$ cat config.mk
export PLATFORM = ihp-sg13g2
export DESIGN_NAME = venera_periph_timer
export DESIGN_NICKNAME = d
export VERILOG_FILES = /design/src/rtl/venera_periph_timer.sv
export SDC_FILE = /design/constraint.sdc
export NUM_CORES = 1
export LEC_CHECK = 0
export BUFFER_PORTS_ARGS = -buffer_cell sg13g2_buf_4
export CORE_AREA = 20 20 137 140
export DETAILED_ROUTE_END_ITERATION = 10
export DIE_AREA = 0 0 157 160
export PLACE_DENSITY = 0.76
export RECOVER_POWER = 50
export SLEW_MARGIN = 20
export SYNTH_ARGS = -nofsm -noshare
export SYNTH_HDL_FRONTEND = slang
export SYNTH_SLANG_ARGS = --single-unit
$ cat constraint.sdc
create_clock -name i_clk -period 3.19 [get_ports i_clk]
set_input_delay 0.957 -clock i_clk [delete_from_list [all_inputs] [get_ports i_clk]]
set_output_delay 0.957 -clock i_clk [all_outputs]
set_load 0.005 [all_outputs]
$ cat src/rtl/venera_periph_timer.sv
// Peripheral-bus responder: prescaled down-counter timer, GPIO, status, ID.
// Reads complete RD_LATENCY cycles after the strobe with a one-cycle done pulse.
module venera_periph_timer #(
  parameter logic [7:0] BASE_ADDR  = 8'h10,
  parameter int         RD_LATENCY = 1
) (
  input  logic       i_clk,
  input  logic       i_reset,
  input  logic       i_p_wr_strobe,
  input  logic       i_p_rd_strobe,
  input  logic [7:0] i_p_addr,
  input  logic [7:0] i_p_din,
  output logic [7:0] o_p_dout,
  output logic       o_p_rd_done,
  input  logic [7:0] i_gpio,
  output logic [7:0] o_gpio,
  output logic       o_irq
);

  localparam logic [7:0] ID_VAL = 8'hA5;
  localparam int         LAST   = RD_LATENCY - 1;

  logic [2:0] ctrl;
  logic [7:0] reload;
  logic [7:0] count;
  logic       expired;
  logic [7:0] gpio_out;
  logic [7:0] gpio_s1;
  logic [7:0] gpio_s2;
  logic [7:0] prescale;
  logic [7:0] ps;

  logic       hit;
  logic [2:0] off;
  logic       wr_ctrl;
  logic       wr_reload;
  logic       wr_count;
  logic       wr_status;
  logic       wr_gpio;
  logic       wr_pre;
  logic       tick;
  logic       expire_set;
  logic [7:0] rdata;
  logic       rd_pending;
  logic       rd_acc;

  logic [LAST:0] pv;
  logic [7:0]    pd [RD_LATENCY];
  logic [7:0]    dout_q;

  assign hit = i_p_addr[7:3] == BASE_ADDR[7:3];
  assign off = i_p_addr[2:0];

  assign wr_ctrl   = i_p_wr_strobe && hit && off == 3'd0;
  assign wr_reload = i_p_wr_strobe && hit && off == 3'd1;
  assign wr_count  = i_p_wr_strobe && hit && off == 3'd2;
  assign wr_status = i_p_wr_strobe && hit && off == 3'd3;
  assign wr_gpio   = i_p_wr_strobe && hit && off == 3'd4;
  assign wr_pre    = i_p_wr_strobe && hit && off == 3'd6;

  assign tick       = ctrl[0] && ps == prescale;
  assign expire_set = tick && count == 8'd1 && !wr_count;

  always_comb begin
    rdata = 8'h00;
    unique case (off)
      3'd0: rdata = {5'b0, ctrl};
      3'd1: rdata = reload;
      3'd2: rdata = count;
      3'd3: rdata = {7'b0, expired};
      3'd4: rdata = gpio_out;
      3'd5: rdata = gpio_s2;
      3'd6: rdata = prescale;
      3'd7: rdata = ID_VAL;
    endcase
  end

  // The done cycle still counts as pending, so back-to-back strobes are dropped.
  assign rd_pending = |pv;
  assign rd_acc     = i_p_rd_strobe && hit && !rd_pending;

  always_ff @(posedge i_clk) begin
    if (i_reset) begin
      ctrl     <= '0;
      reload   <= '0;
      prescale <= '0;
      gpio_out <= '0;
      gpio_s1  <= '0;
      gpio_s2  <= '0;
    end else begin
      gpio_s1 <= i_gpio;
      gpio_s2 <= gpio_s1;
      if (wr_ctrl)   ctrl     <= i_p_din[2:0];
      if (wr_reload) reload   <= i_p_din;
      if (wr_pre)    prescale <= i_p_din;
      if (wr_gpio)   gpio_out <= i_p_din;
    end
  end

  always_ff @(posedge i_clk) begin
    if (i_reset) begin
      ps      <= '0;
      count   <= '0;
      expired <= 1'b0;
    end else begin
      if (wr_count)
        ps <= '0;
      else if (ctrl[0])
        ps <= tick ? 8'd0 : ps + 8'd1;

      if (wr_count)
        count <= i_p_din;
      else if (tick) begin
        if (count > 8'd1)
          count <= count - 8'd1;
        else if (count == 8'd1)
          count <= ctrl[1] ? reload : 8'd0;
      end

      if (expire_set)
        expired <= 1'b1;
      else if (wr_status && i_p_din[0])
        expired <= 1'b0;
    end
  end

  always_ff @(posedge i_clk) begin
    if (i_reset) begin
      pv     <= '0;
      dout_q <= '0;
      for (int i = 0; i < RD_LATENCY; i++)
        pd[i] <= '0;
    end else begin
      pv[0] <= rd_acc;
      pd[0] <= rdata;
      for (int i = 1; i < RD_LATENCY; i++) begin
        pv[i] <= pv[i-1];
        pd[i] <= pd[i-1];
      end
      if (pv[LAST])
        dout_q <= pd[LAST];
    end
  end

  assign o_p_rd_done = pv[LAST];
  assign o_p_dout    = pv[LAST] ? pd[LAST] : dout_q;
  assign o_gpio      = gpio_out;
  assign o_irq       = expired && ctrl[2];

endmodule

$ cat ihp-sg13g2_excerpts/config.mk
# Some lines of ihp-sg13g2/config.mk
# A value set with ?= is a default, which the design's own settings replace.
export DONT_USE_CELLS += \
sg13g2_lgcp_1 \
sg13g2_sighold \
sg13g2_slgcp_1 \
sg13g2_dfrbp_2
export CORE_MARGIN ?= 17.5
export PLACE_DENSITY ?= 0.65
export MIN_ROUTING_LAYER    ?= Metal2
export MAX_ROUTING_LAYER    ?= Metal5
$ cat ihp-sg13g2_excerpts/tech.lef
# Some lines of ihp-sg13g2/lef/sg13g2_tech.lef
LAYER Metal1
  TYPE ROUTING ;
  DIRECTION HORIZONTAL ;
  PITCH 0.42 ;
  WIDTH 0.16 ;
END Metal1
LAYER Metal2
  TYPE ROUTING ;
  DIRECTION VERTICAL ;
  PITCH 0.48 ;
  WIDTH 0.20 ;
END Metal2
LAYER Metal3
  TYPE ROUTING ;
  DIRECTION HORIZONTAL ;
  PITCH 0.42 ;
  WIDTH 0.20 ;
END Metal3
LAYER Metal4
  TYPE ROUTING ;
  DIRECTION VERTICAL ;
  PITCH 0.48 ;
  WIDTH 0.20 ;
END Metal4
LAYER Metal5
  TYPE ROUTING ;
  DIRECTION HORIZONTAL ;
  PITCH 0.42 ;
  WIDTH 0.20 ;
END Metal5
# Some lines of ihp-sg13g2/lef/sg13g2_stdcell.lef
SITE CoreSite
  CLASS CORE ;
  SIZE 0.48 BY 3.78 ;
END CoreSite
$ cat ihp-sg13g2_excerpts/setRC.tcl
# Some lines of ihp-sg13g2/setRC.tcl
# kohm/um and pF/um, for estimates until the routed wires are extracted.
set_layer_rc -layer Metal2 -resistance 2.53519E-03 -capacitance 1.69121E-04
set_layer_rc -layer Metal3 -resistance 1.54329E-03 -capacitance 1.82832E-04
set_layer_rc -layer Metal4 -resistance 6.31424E-04 -capacitance 1.66454E-04
set_layer_rc -layer Metal5 -resistance 6.84051E-04 -capacitance 8.57431E-05
set_wire_rc -signal -resistance 2.07259E-03 -capacitance 1.73072E-04
set_wire_rc -clock -resistance 2.48603E-03 -capacitance 1.44812E-04
$ cat ihp-sg13g2_excerpts/cells.lib
/* Parts of the Liberty data used for synthesis and timing (excerpt, values as in the source).
   Cells: for some kinds of gate, the type with the most total area after synthesis of the first
   run. Some cells of the worst setup path after layout of the first run are included. Some of that
   path's arcs have their delay table, with only the index points near the path's slews and loads.
   Where several tables fit an arc's edges, the slowest sets its delay; tables that set no delay on
   this path are left out. Everything else is left out. */
/* ihp-sg13g2/lib/sg13g2_stdcell_typ_1p20V_25C.lib */
library (sg13g2_stdcell_typ_1p20V_25C) {
  delay_model : table_lookup;
  capacitive_load_unit (1,pf);
  leakage_power_unit : "1pW";
  time_unit : "1ns";
  voltage_unit : "1V";
  nom_temperature : 25;
  nom_voltage : 1.2;
  operating_conditions (sg13g2_stdcell_typ_1p20V_25C) {
    process : 1;
    temperature : 25;
    voltage : 1.2;
  }
  lu_table_template (TIMING_DELAY_7x7ds1) {
    variable_1 : input_net_transition;
    variable_2 : total_output_net_capacitance;
  }
  cell (sg13g2_a21oi_1) {
    area : 9.072;
    cell_leakage_power : 114.477;
    pin (Y) {
      direction : "output";
      function : "!((A1*A2)+B1)";
    }
    pin (A1) {
      direction : "input";
      capacitance : 0.00301392;
    }
    pin (A2) {
      direction : "input";
      capacitance : 0.00304949;
    }
    pin (B1) {
      direction : "input";
      capacitance : 0.00287829;
    }
  }
  cell (sg13g2_and2_1) {
    area : 9.072;
    cell_leakage_power : 137.61;
    pin (X) {
      direction : "output";
      function : "(A*B)";
    }
    pin (A) {
      direction : "input";
      capacitance : 0.00254256;
    }
    pin (B) {
      direction : "input";
      capacitance : 0.00253612;
    }
  }
  cell (sg13g2_buf_1) {
    area : 7.2576;
    pin (X) {
      direction : "output";
      function : "A";
      timing () {
        related_pin : "A";
        timing_sense : positive_unate;
        timing_type : combinational;
        cell_rise (TIMING_DELAY_7x7ds1) {
          index_1 ("0.0186, 0.0966, 0.174");
          index_2 ("0.039, 0.0648");
          values ( \
            "0.158891, 0.230819", \
            "0.192875, 0.26469", \
            "0.214343, 0.286279" \
          );
        }
      }
    }
    pin (A) {
      direction : "input";
      capacitance : 0.00226339;
    }
  }
  cell (sg13g2_buf_4) {
    area : 14.5152;
    pin (X) {
      direction : "output";
      function : "A";
      timing () {
        related_pin : "A";
        timing_sense : positive_unate;
        timing_type : combinational;
        cell_fall (TIMING_DELAY_7x7ds1) {
          index_1 ("0.0186, 0.0966");
          index_2 ("0.001, 0.0936, 0.156");
          values ( \
            "0.0624446, 0.126646, 0.162059", \
            "0.0998451, 0.165055, 0.200625" \
          );
        }
      }
    }
    pin (A) {
      direction : "input";
      capacitance : 0.00370215;
    }
  }
  cell (sg13g2_dfrbpq_1) {
    area : 48.9888;
    cell_leakage_power : 510.516;
    pin (Q) {
      direction : "output";
      function : "IQ";
      timing () {
        related_pin : "CLK";
        timing_sense : non_unate;
        timing_type : rising_edge;
        cell_rise (TIMING_DELAY_7x7ds1) {
          index_1 ("0.0186, 0.0966, 0.174");
          index_2 ("0.001, 0.0234, 0.039");
          values ( \
            "0.156312, 0.221556, 0.264872", \
            "0.193883, 0.259702, 0.303134", \
            "0.219552, 0.28525, 0.328671" \
          );
        }
      }
    }
    pin (CLK) {
      direction : "input";
      capacitance : 0.00276968;
    }
    pin (D) {
      direction : "input";
      capacitance : 0.00141962;
    }
    pin (RESET_B) {
      direction : "input";
      capacitance : 0.00508666;
    }
    ff (IQ,IQN) {
      clear : "RESET_B'";
      clocked_on : "CLK";
      next_state : "D";
    }
  }
  cell (sg13g2_mux2_1) {
    area : 18.144;
    cell_leakage_power : 246.339;
    pin (X) {
      direction : "output";
      function : "(!S*A0)+(S*A1)";
      timing () {
        related_pin : "S";
        timing_sense : negative_unate;
        timing_type : combinational;
        when : "(A0 * !A1)";
        cell_fall (TIMING_DELAY_7x7ds1) {
          index_1 ("0.0966, 0.174");
          index_2 ("0.001, 0.0234, 0.039");
          values ( \
            "0.171992, 0.237997, 0.274246", \
            "0.193266, 0.259153, 0.295551" \
          );
        }
      }
    }
    pin (A0) {
      direction : "input";
      capacitance : 0.00278055;
    }
    pin (A1) {
      direction : "input";
      capacitance : 0.00288461;
    }
    pin (S) {
      direction : "input";
      capacitance : 0.00505031;
    }
  }
  cell (sg13g2_nand2_1) {
    area : 7.2576;
    cell_leakage_power : 81.2456;
    pin (Y) {
      direction : "output";
      function : "!(A*B)";
    }
    pin (A) {
      direction : "input";
      capacitance : 0.00288593;
    }
    pin (B) {
      direction : "input";
      capacitance : 0.00297812;
    }
  }
}
# [Cells and area after synthesis of the first run, for the excerpt's cell types]
[synth_cells_by_type] cell_type="dfrbpq_1" n=77 total_area_um2=3772.1
[synth_cells_by_type] cell_type="mux2_1" n=24 total_area_um2=435.5
[synth_cells_by_type] cell_type="nand2_1" n=56 total_area_um2=406.4
[synth_cells_by_type] cell_type="a21oi_1" n=36 total_area_um2=326.6
[synth_cells_by_type] cell_type="and2_1" n=24 total_area_um2=217.7
[synth_cells_by_type] cell_type="buf_1" n=20 total_area_um2=145.2
[synth_cells_by_type] cell_type="buf_4" n=3 total_area_um2=43.5
[synth_cells_by_type] cell_type="types not in the excerpt (25)" n=194 total_area_um2=1973.5
[synth_cells_by_type] cell_type="all cells" n=434 total_area_um2=7320.5

# [Worst setup path after layout of the first run, arc by arc]
# Loads are pin plus wire capacitance. Wire resistance can move a delay away from a plain table lookup.
[layout_launch] path_kind="reg-to-output" launch_clk_at_ns=0.3291
[layout_path_arcs] cell_type="dfrbpq_1" arc="CLK to Q" edges="rise to rise" input_wire_delay_ns=0.0000 in_slew_ns=0.0328 fanout=5 load_cap_pF=0.0280 arc_delay_ns=0.2411
[layout_path_arcs] cell_type="buf_1" arc="A to X" edges="rise to rise" input_wire_delay_ns=0.0001 in_slew_ns=0.1193 fanout=6 load_cap_pF=0.0397 arc_delay_ns=0.2008
[layout_path_arcs] cell_type="mux2_1" arc="S to X" edges="rise to fall" input_wire_delay_ns=0.0003 in_slew_ns=0.1669 fanout=2 load_cap_pF=0.0108 arc_delay_ns=0.2201
[layout_path_arcs] cell_type="buf_4" arc="A to X" edges="fall to fall" input_wire_delay_ns=0.0002 in_slew_ns=0.0561 fanout=1 load_cap_pF=0.0088 arc_delay_ns=0.0859
[layout_capture] arrival_ns=1.0778 required_time_ns=2.2330 slack_ns=1.1552

==> summary.md, run 1 <==
At the worst endpoint, the required time is 2.23 ns. The wire-length estimate of the detail-placed layout is 11140 um. For the core area, the log shows 0.01367 sq mm.

The logs give 0 for the number of pins with negative max-slew slack in the final report and 0.33 ns for the clock latency reported for the late side of the worst-skew pair. Static timing analysis puts the maximum clock frequency at 491.5 MHz. The area added between synthesis and finish was 20.00%; the total CTS buffers was 17. For this design, the CTS-stage hold fixing added 0 buffers.

Of the synthesized area, sequential elements account for 51.53%. The number of max-fanout violations in the final report was 1. For the worst ir drop on vdd, the log shows 2976 uV.

The tools report the start point of the critical path as o_p_rd_done. The design received a total of 0 well taps at floorplan. The final hold violation count is 0, and the relative slew slack is 87.15%.

The total die area was 0.02512 sq mm; the instance area at placement was 0.008392 sq mm. The tree is rooted in a buf_4. The minimum clock period after layout is 2.035 ns. The worst setup path is launched from a register.

For the global-route wire length before repair, the log shows 22000 um. Leaving out fill and tap cells, the most frequent cells in the layout are 77 x dfrbpq_1, 77 x tiehi, 56 x nand2_1. After clock tree synthesis, the clock-pin slew on the worst setup and hold paths is 0.03 ns. The logs give 543 for the count of placed standard cells including taps and 0 for the number of antenna violations at the first check in global routing.

For the final routed database, the setup TNS stands at 0 ns. The tools report the number of failing setup endpoints in the final timing report as 0. The startpoint of the lowest-slack hold path is gpio_s1[3]. The checks that failed: fanout limit. The run gives 3348 as the number of global-route vias before repair. Of all nets on the critical path, the largest fanout is 6.

Critical path start-end classification: register to output port. For the worst setup path, the data arrival time is 1.08 ns. The tool flagged a number of max-cap violations equal to 0. The number of optimization iterations in the first detailed-route pass came out at 4. For the global routing usage summed across all routing layers, the log shows 7.799%. The number of violations reported at the end of detailed-routing iteration 0 was 201.

After detailed routing, the average wire length per cell comes to 24.78 um. The maximum number of pins on one net before global-route repair is 17. For the count of pins on the block boundary, the log shows 46. The die span in x works out to 157 um. After clock tree synthesis, the repair step resized 0 gates. The run gives 0.007321 sq mm as the cell area after synthesis. The run finished, with violations left. After global routing the overflow that remains totals 0. The synthesized area divided by synthesized cell count came out at 16.87 sq um. The number of different library cells used by synthesis comes to 32.

The floorplan step set the die height to 160 um. The maximum buffer depth of the clock tree was 2. Counting the fill cells in the layout gives 701. The routed via count divided by cell count came out at 5.931. For the count of mapped cells out of synthesis, the log shows 434.

The tools report the total routed wirelength as 13950 um. For the final database, setup skew stands at 0.004980 ns. The routed layout has 3339 vias.

The number of buffers inserted to repair setup after CTS is 0, and the static leakage is 0.3481 uW. Across all hold checks on the routed design, the worst slack comes to 0.2594 ns. The slew at the pin closest to its max-slew limit is 0.3221 ns. For this run, design rule violations remaining after detail routing come to 0. The tightest min-delay check is of the register to register type.

The tools report the number of placement rows as 31. The tools report the clock sink total as 77. The start of the worst register-to-register path is prescale[2]. The simple logic cell fraction of the synthesized area is 23.77%, and the total number of yosys warnings is 1. For this configuration, the core starts out at a cell density of 53.56%. The nature of the critical path endpoint is an output port. The count of nets left with antenna violations once routing finished came out at 0.

The fraction of synthesized cell area in xor and xnor cells is 3.172%. The synthesized flop and latch total works out to 77. Setup repair after global routing left no endpoint under its margin. TritonCTS built the clock tree.

The share of the clock period used by the worst path after layout works out to 63.79%. The dominant combinational cell family by area after synthesis is simple AND/OR/NAND/NOR gates. After routing the design area is 0.008785 sq mm. Routability-driven placement finished with a final weighted congestion of 0.5096.

The most used flip-flop cell after synthesis is dfrbpq_1. The run gives 563 as the number of cells in the finished layout apart from fillers. The logs give 0 for the count of antenna diodes in the layout and 590 for the number of nets in the layout.

For this design the ratio of total power to cell area is 231.5 mW/mm^2. The total of buffers placed on input and output ports came out at 45. The design draws 2034 uW. The share of cell area taken by muxes after synthesis was 5.948%. Fraction of final layout cells with drive strength greater than 1: 9.769%. Summing the areas of all compound-gate instances in the mapped netlist gives 10.72% of the synthesized area. The H-tree was split into 4 levels.
==> worst paths after layout <==
kind | end | slack [ns] | cells after the start
max reg2reg | expired | 1.81 | 5
min | gpio_s2[3] | 0.26 | 1
min reg2reg | gpio_s2[3] | 0.26 | 1
max | o_p_dout[3] | 1.16 | 3
==> flip-flops by register name, summed over array words and instances, names as in the netlist <==
| signal | count |
|---|---|
| dout_q | 8 |
| pd | 8 |
| reload | 8 |
| ps | 8 |
| prescale | 8 |
| gpio_s1 | 8 |
| count | 8 |
| gpio_s2 | 8 |
| o_gpio | 8 |
| ctrl | 3 |
| expired | 1 |
| o_p_rd_done | 1 |
==> cells in the mapped netlist, types with 6 or more instances <==
cell type / n / share of area, %
dfrbpq_1: 77 / 52
nand2_1: 56 / 5.6
a21oi_1: 36 / 4.5
and2_1: 24 / 3.0
mux2_1: 24 / 5.9
nand3_1: 23 / 2.9
o21ai_1: 22 / 2.7
nor2b_1: 21 / 2.6
buf_1: 20 / 2.0
nor2_1: 19 / 1.9
a22oi_1: 15 / 2.2
buf_2: 14 / 1.7
nand4_1: 11 / 1.6
xnor2_1: 11 / 2.2
or2_1: 8 / 0.99
and3_1: 6 / 1.0
inv_1: 6 / 0.45
nor3_1: 6 / 0.74
==> stage by stage <==
step / util [%] / worst slack, ns
floorplan: - / 1.261
global placement: 61.40 / 0.9823
detailed placement: 61.40 / 0.9615
CTS: 64.38 / 1.132
global route: 64.28 / 1.047
finish: 64.28 / 1.155
==> layer usage <==
metal   GRT usage [%]  wire length [um]  vias to the layer above
Metal5              0                45                        -
Metal4        0.08956               699                        7
Metal3          11.53              5702                      106
Metal2          20.51              7502                     1491
Metal1              -                 -                     1735
==> power breakdown <==
part | switching, uW | internal [uW]
clock network | 254 | 380
registers | 2.36 | 1320
logic | 47.2 | 32.0
total | 303 | 1730
==> kinds of logic (layout without fill, tap and decap cells) <==
group           count (synthesis)  count (layout)
simple gates                  193             193
compound gates                 80              80
flops                          77              77
buf+inv                        43              96
mux                            24              24
xor+xnor                       16              16
other cells                     1              77
==> critical path: stages (launching register included) <==
cell and delay (ns):
dfrbpq_1 0.24, buf_1 0.20, mux2_1 0.22, buf_4 0.09
==> area by class of cell <==
cell class | count | area, sq um | share of cell area, %
clock buffers | 17 | 391.9 | 4.461
clock inverters | 3 | 16.33 | 0.1859
inverters | 6 | 32.66 | 0.3717
multi-input cells | 313 | 3193 | 36.35
flip-flops and latches | 77 | 3772 | 42.94
tie cells | 77 | 558.8 | 6.361
repair buffers | 70 | 820.1 | 9.335
(Power assumes the default switching activity.)
==> inputs of run 2 (changes only) <==
- ABC_AREA: unset -> 1
- PLACE_DENSITY: 0.76 -> 0.77
- clock period: 3.19 -> 1.7 ns (I/O delays scaled with it)
==> summary.md, run 2 <==
Part of the Yosys area used for sequential elements: 53.46%. The area growth from synthesis to layout is 22.76%. The run gives 4 as the number of optimization iterations in the first detailed-route pass. Clock-pin slew was measured on the worst setup and hold paths at 0.04 ns.

Setup clock skew after layout: 0.004232 ns. For the worst setup path, the data required time is 1.91 ns. The die span in x was 157 um. VDD sags by at most 6657 uV.

The number of pins with negative max-slew slack in the final report came out at 0. Sequential cells burn 65.4% of the power. The setup check on the worst reg-to-reg path leaves a slack of 0.30 ns.

After detailed routing, the number of remaining DRC violations is 0. The tools report the relative slew slack as 83.92%. The core region is 0.01367 sq mm. The design draws 3791 uW.

The slew at the pin closest to its max-slew limit came out at 0.4032 ns. The flow inserted 0 tap cells. The final antenna-violating net count is 0, and the total die area is 0.02512 sq mm.

For the final hold violation count, the log shows 0. For the worst setup path, the data arrival time is 1.79 ns. The maximum buffer depth of the clock tree came out at 2. The H-tree was split into 4 levels.

The share of the clock period used by the worst path after layout works out to 92.87%. The count of antenna diodes in the layout is 0, and the total routed wirelength is 13730 um. For the global-route wire length before repair, the log shows 21690 um.

After detailed routing, the number of vias per cell comes to 5.684. After technology mapping, the gate count stands at 469. The post-route netlist has 10.03% of its cells at a drive strength greater than 1. At the end of routability-driven placement, the weighted congestion stood at 0.5170. The cell chosen for the clock root is buf_4. The logs give 7.756% for the global routing usage summed across all routing layers and 645 for the number of nets in the layout.

The average wire per cell in the routed design works out to 22.21 um. The static leakage is 0.3610 uW, and the design internal power is 3241 uW. The critical path start-end classification was input port to register. Dividing total power by cell area gives a power density of 437.6 mW/mm^2. Net switching is 14.50% of the power. Of all nets on the critical path, the largest fanout is 8. Static timing analysis puts the maximum clock frequency at 633.4 MHz.

Combinational logic is responsible for 3.5% of the overall power. The distinct cell type count of the synthesized netlist is 28. Setup repair after global routing left no endpoint under its margin.

After synthesis, the largest area contributor takes up 53.46% of total cell area. Of all cell types, the one taking the most synthesized area is dfrbpq_1. The tools report the number of max-fanout violations in the final report as 1. The final reports fail on fanout limit. The flow ran to the end, but the final reports show violations.

TritonCTS built the clock tree. The initialized floorplan defines 31 standard-cell rows. The run gives 17 as the total CTS buffers. In the layout the commonest cells are 77 x dfrbpq_1, 77 x tiehi, 69 x nand2_1. The number of buffers inserted to repair setup after CTS is 0. The count of pins on the block boundary was 46; the number of violations reported at the end of detailed-routing iteration 0 was 248.

The final route contains 3513 vias. Among all flip-flop cells after synthesis, the most frequent one is dfrbpq_1. Startpoint type of the worst setup path: an input port. CTS saw 77 sinks. The tool flagged a number of max-cap violations equal to 0. Detailed placement finished with a half-perimeter wire length of 11070 um.

The logs give 0.007056 sq mm for the cell area after synthesis and 1 for the total number of yosys warnings. The residual overflow from global routing was 0. The worst path in the final design needs a cycle of 1.579 ns, including I/O delays and setup. Nature of the critical path endpoint: a register. The switching component of the power is 549.5 uW, and the total of buffers placed on input and output ports is 45. The overall die height works out to 160 um. Entering global routing, the biggest net connects 17 pins.

The logs give 3415 for the number of global-route vias before repair and 0 for the post-CTS resize count. The number of hold buffers added after CTS was 0. The synthesized design contains 77 register bits.

By area the synthesized netlist is led by dfrbpq_1 53%, nand2_1 6.8%, nor2_1 6.3%, a21oi_1 5.7%, o21ai_1 4.6%. In the post-synthesis netlist, the cell with the most instances is dfrbpq_1. The share of total power in the clock network was 31.1%.

The tightest min-delay check is of the register to register type. Adding up every negative setup slack in the final design gives 0 ns. Initial cell density of the core: 51.63%. Setup violations remaining at the end of the flow were counted as 0. Each instance of the synthesized netlist takes up on average 15.05 sq um. After synthesis, the most frequently instantiated cells are 77 x dfrbpq_1, 66 x nand2_1, 61 x nor2_1. The number of antenna violations at the first check in global routing is 0. The clock latency reported for the late side of the worst-skew pair was 0.33 ns.
run 2: changes by cell type in the layout (fill, tap and decap cells not counted), sizes merged, moves of 12 or more:
cell and change:
nor3 +12, mux2 -24, nand2 +17, nor2 +45, and2 -22, o21ai +14, inv +47
run 2: cell type report:
class                           count  area, sq um
Clock buffer                       17        391.9
Multi-Input combinational cell    323         2832
Inverter                           53        290.3
Fill cell                         694         5006
Sequential cell                    77         3772
Timing Repair Buffer               68        800.2
Tie cell                           77        558.8
Clock inverter                      3        16.33
run 2: final timing paths:
| check | startpoint | endpoint | cells past startpoint |
|---|---|---|---|
| worst max-delay path | i_p_addr[5] | count[1] | 10 |
| worst min-delay path | gpio_s1[6] | gpio_s2[6] | 1 |
| worst max register to register | count[1] | count[6] | 8 |
| worst min register to register | gpio_s1[6] | gpio_s2[6] | 1 |
run 2: layer usage:
layer,GRT usage [%],up-vias,wire [um]
Metal1,-,1822,-
Metal2,20.44,1550,7214
Metal3,11.17,141,5527
Metal4,0.4120,0,984
Metal5,0,-,0
run 2: metrics by stage:
stage / std cells / setup WS (ns) / util (%) / area [sq um] / hold WS [ns]
6_report: 618 / 0.1211 / 63.37 / 8662 / 0.2583
3_3_place_gp: 598 / 0.09516 / 60.67 / 8292 / 0.2472
5_1_grt: 618 / 0.02524 / 63.37 / 8662 / 0.2673
4_1_cts: 618 / 0.1273 / 63.65 / 8700 / 0.2596
2_1_floorplan: 545 / 0.3717 / - / 7608 / 0.2464
3_5_place_dp: 598 / 0.009490 / 60.67 / 8292 / 0.2500
run 2: logic make-up (layout without fill, tap and decap cells):
| family | after synthesis | in the layout | synth area share (%) |
|---|---|---|---|
| and+or+nand+nor | 217 | 217 | 25.23 |
| AOI/OAI and AO/OA | 99 | 99 | 13.68 |
| DFF | 77 | 77 | 53.46 |
| buffers and inverters | 68 | 141 | 6.094 |
| xor gates and xnor gates | 7 | 7 | 1.440 |
| other | 1 | 77 | 0.1029 |
run 2: power groups by stage:
| stage | sequential, uW | clock (uW) | combinational [uW] |
|---|---|---|---|
| 6_report | 2480 | 1180 | 134 |
| 5_1_grt | 2480 | 1280 | 149 |
| 4_1_cts | 2480 | 1200 | 134 |
| 3_5_place_dp | 2500 | 0 | 134 |
| 3_3_place_gp | 2500 | 0 | 130 |
| 2_1_floorplan | 2500 | 0 | 68.4 |
run 2: worst max-delay path, stage by stage:
cell and delay [ns]:
dlygate4sd2_1 0.19, nor2_1 0.07, nand3_1 0.11, nor2b_1 0.27, nand2_2 0.22, buf_1 0.19, nand2_1 0.07, nand2_1 0.05
nand2_1 0.05, a21oi_1 0.07
==> inputs of run 3 (changes only) <==
- CORE_AREA: 20 20 137 140 -> 20 20 136 139
- CTS_BUF_LIST: unset -> sg13g2_buf_4
- DIE_AREA: 0 0 157 160 -> 0 0 156 159
- PLACE_DENSITY: 0.77 -> unset
- PLACE_DENSITY_LB_ADDON: unset -> 0.08
==> summary.md, run 3 (same netlist as run 2, synthesis figures left out) <==
The run gives 86.58% as the relative slew slack. Once the floorplan was initialized, standard cells occupied 53.79% of the core. Global routing consumed, over all layers together, 7.898% of the routing resources.

In this run, CTS created clock tree buffers numbering 17. The worst path in the final design needs a cycle of 1.527 ns, including I/O delays and setup. The logs give 0 for the number of pins with negative max-slew slack in the final report and 0.01312 sq mm for the core area. The detail route stage leaves a number of antenna-violating nets equal to 0. The area added between synthesis and finish is 21.19%, and the switching component of the power is 487.8 uW.

CTS placed an instance of buf_4 at the clock tree root. The floorplan step set the die width to 156 um. The tools report the total die area as 0.02480 sq mm.

After detailed routing, the total wire length is 13820 um. STA puts the critical path data arrival time at 1.70 ns. The checks that failed: fanout limit.

The logs give 17 for the maximum number of pins on one net before global-route repair and 0.3264 uW for the static leakage. Worst path buffer plus inverter count: 3. Net switching is 14.43% of the power.

After clock tree synthesis, the repair step resized 0 gates. The critical path goes through dlygate4sd2_1, nor2_1, nand3_1, nor2b_1, buf_1, nand2_1, buf_1, o21ai_1, a21oi_1. After the first detailed-routing iteration, the DRC count stood at 145. The clock network accounts for 22.8% of the total power.

The power per unit of standard cell area came out at 395.2 mW/mm^2. The cell family contributing the most delay on the critical path is buffers and inverters. For this run, the slowest stage of the critical path takes 0.19 ns. The number of failing setup endpoints in the final timing report was 0. The H-tree was split into 4 levels. The maximum buffer depth of the clock tree is 2. For this run, the post-layout net count is 647. Clock-pin slew was measured on the worst setup and hold paths at 0.04 ns. Once layout is complete, the cells apart from fillers number 620. At the worst endpoint, the required time is 1.87 ns. The share of the clock period used by the worst path after layout is 89.85%, and the detailed-placement wirelength estimate is 11250 um.

The count of pins on the block boundary is 46. TritonCTS built the clock tree. After detailed routing, the number of vias per cell comes to 5.537.

Counting tap cells, the placed design contains a total of 600 instances. The slew at the pin closest to its max-slew limit is 0.3364 ns. The congestion estimate from routability-driven global placement came to 0.5261. In this run the number of cells on the critical path is 9. Max-cap violations in this run came to 0. Of the total power, combinational logic draws 4.0%. The number of remaining DRC errors is 0. The count of antenna diodes in the layout is 0, and the highest achievable clock rate is 654.7 MHz. In the layout the commonest cells are 77 x dfrbpq_1, 77 x tiehi, 68 x nand2_1. The logs give 4 for the number of optimization iterations in the first detailed-route pass and 2891 uW for the design internal power.

During placement, the flow inserted port buffers numbering 45. The tools report the clock sink total as 77. The worst min-delay path class was register to register. The logs give 30 for the number of placement rows and 6443 uV for the worst ir drop on vdd. The run gives 0 as the final hold violation count. The number of max-fanout violations in the final report came out at 1. For the global-route wire length before repair, the log shows 22070 um.

The flow ran to the end, but the final reports show violations. The inserted tap cell count was 0. Of the cells placed in the final design, the portion with a size suffix greater than 1 is 10.65%. The number of cells on the worst hold path is 1, and the total negative slack is 0 ns. For the clock latency reported for the late side of the worst-skew pair, the log shows 0.29 ns. In this design, the critical path's most frequently occurring cell is buf_1. On the final layout, the worst clock skew is 0.01401 ns. Hold repair after CTS inserted 0 buffers. STA classifies the critical path startpoint as an input port. The die is 159 um tall. The residual overflow from global routing is 0, and the largest fanout on the critical path is 5.

Counting the fill cells in the layout gives 672. The number of global-route vias before repair is 3514, and the number of buffers inserted to repair setup after CTS is 0. Critical path start-end classification: input port to register. Sequential cells account for 73.2% of the total power. The slowest stage cell on the critical path was dlygate4sd2_1.

For the number of antenna violations at the first check in global routing, the log shows 0. The nature of the critical path endpoint is a register. After detailed routing, the average wire length per cell comes to 22.29 um.

The count of vias placed by the detailed router came out at 3433. The worst register-to-register path has a depth of 8. Setup repair after global routing left no endpoint under its margin.
==> run 3: metal layers <==
layer	track usage [%]	wire [um]	vias up
Metal1	-	-	1824
Metal2	18.64	6897	1504
Metal3	13.28	6288	103
Metal4	0.2169	614	2
Metal5	0	18	-
==> run 3: through the flow <==
stage                     worst slack [ns]  hold WS (ns)  instance area [sq um]  utilization (%)  total power [uW]
final                               0.1725        0.2600                   8551            65.19              3379
after global routing               0.07456        0.2716                   8551            65.19              3485
after CTS                           0.1805        0.2615                   8577            65.38              3402
after detailed placement            0.1071        0.2489                   8314            63.37              2639
after global placement              0.1442        0.2495                   8314            63.37              2637
after floorplan                     0.3717        0.2464                   7608                -              2571
==> run 3: worst paths after layout <==
kind | startpoint | endpoint | slack (ns)
setup / recovery | i_p_addr[3] | prescale[2] | 0.17
hold reg to reg | gpio_s1[3] | gpio_s2[3] | 0.26
hold / removal | gpio_s1[3] | gpio_s2[3] | 0.26
setup reg to reg | count[1] | count[5] | 0.45
==> run 3: final cells by class <==
type | count | area (sq um) | area share [%]
flip-flops and latches | 77 | 3772 | 44.11
multi-input cells | 323 | 2836 | 33.16
repair buffers | 70 | 829.2 | 9.697
tie cells | 77 | 558.8 | 6.535
inverters | 53 | 292.1 | 3.416
clock buffers | 17 | 246.8 | 2.886
clock inverters | 3 | 16.33 | 0.1910
==> run 3: worst reg2reg max path, stage delays in order (launching register included) <==
cell and delay [ns]:
dfrbpq_1 0.25, nor2_2 0.16, nand2_2 0.10, nor2_1 0.11, inv_1 0.07, nand3_1 0.08
buf_1 0.16, nand3_1 0.10, a21oi_1 0.09
==> run 3: power by group through the flow <==
stage / combinational [uW] / sequential (uW) / clock (uW)
after floorplan: 68.4 / 2500 / 0
after global placement: 133 / 2500 / 0
after detailed placement: 135 / 2500 / 0
after CTS: 136 / 2470 / 794
after global routing: 152 / 2470 / 862
final: 137 / 2470 / 770
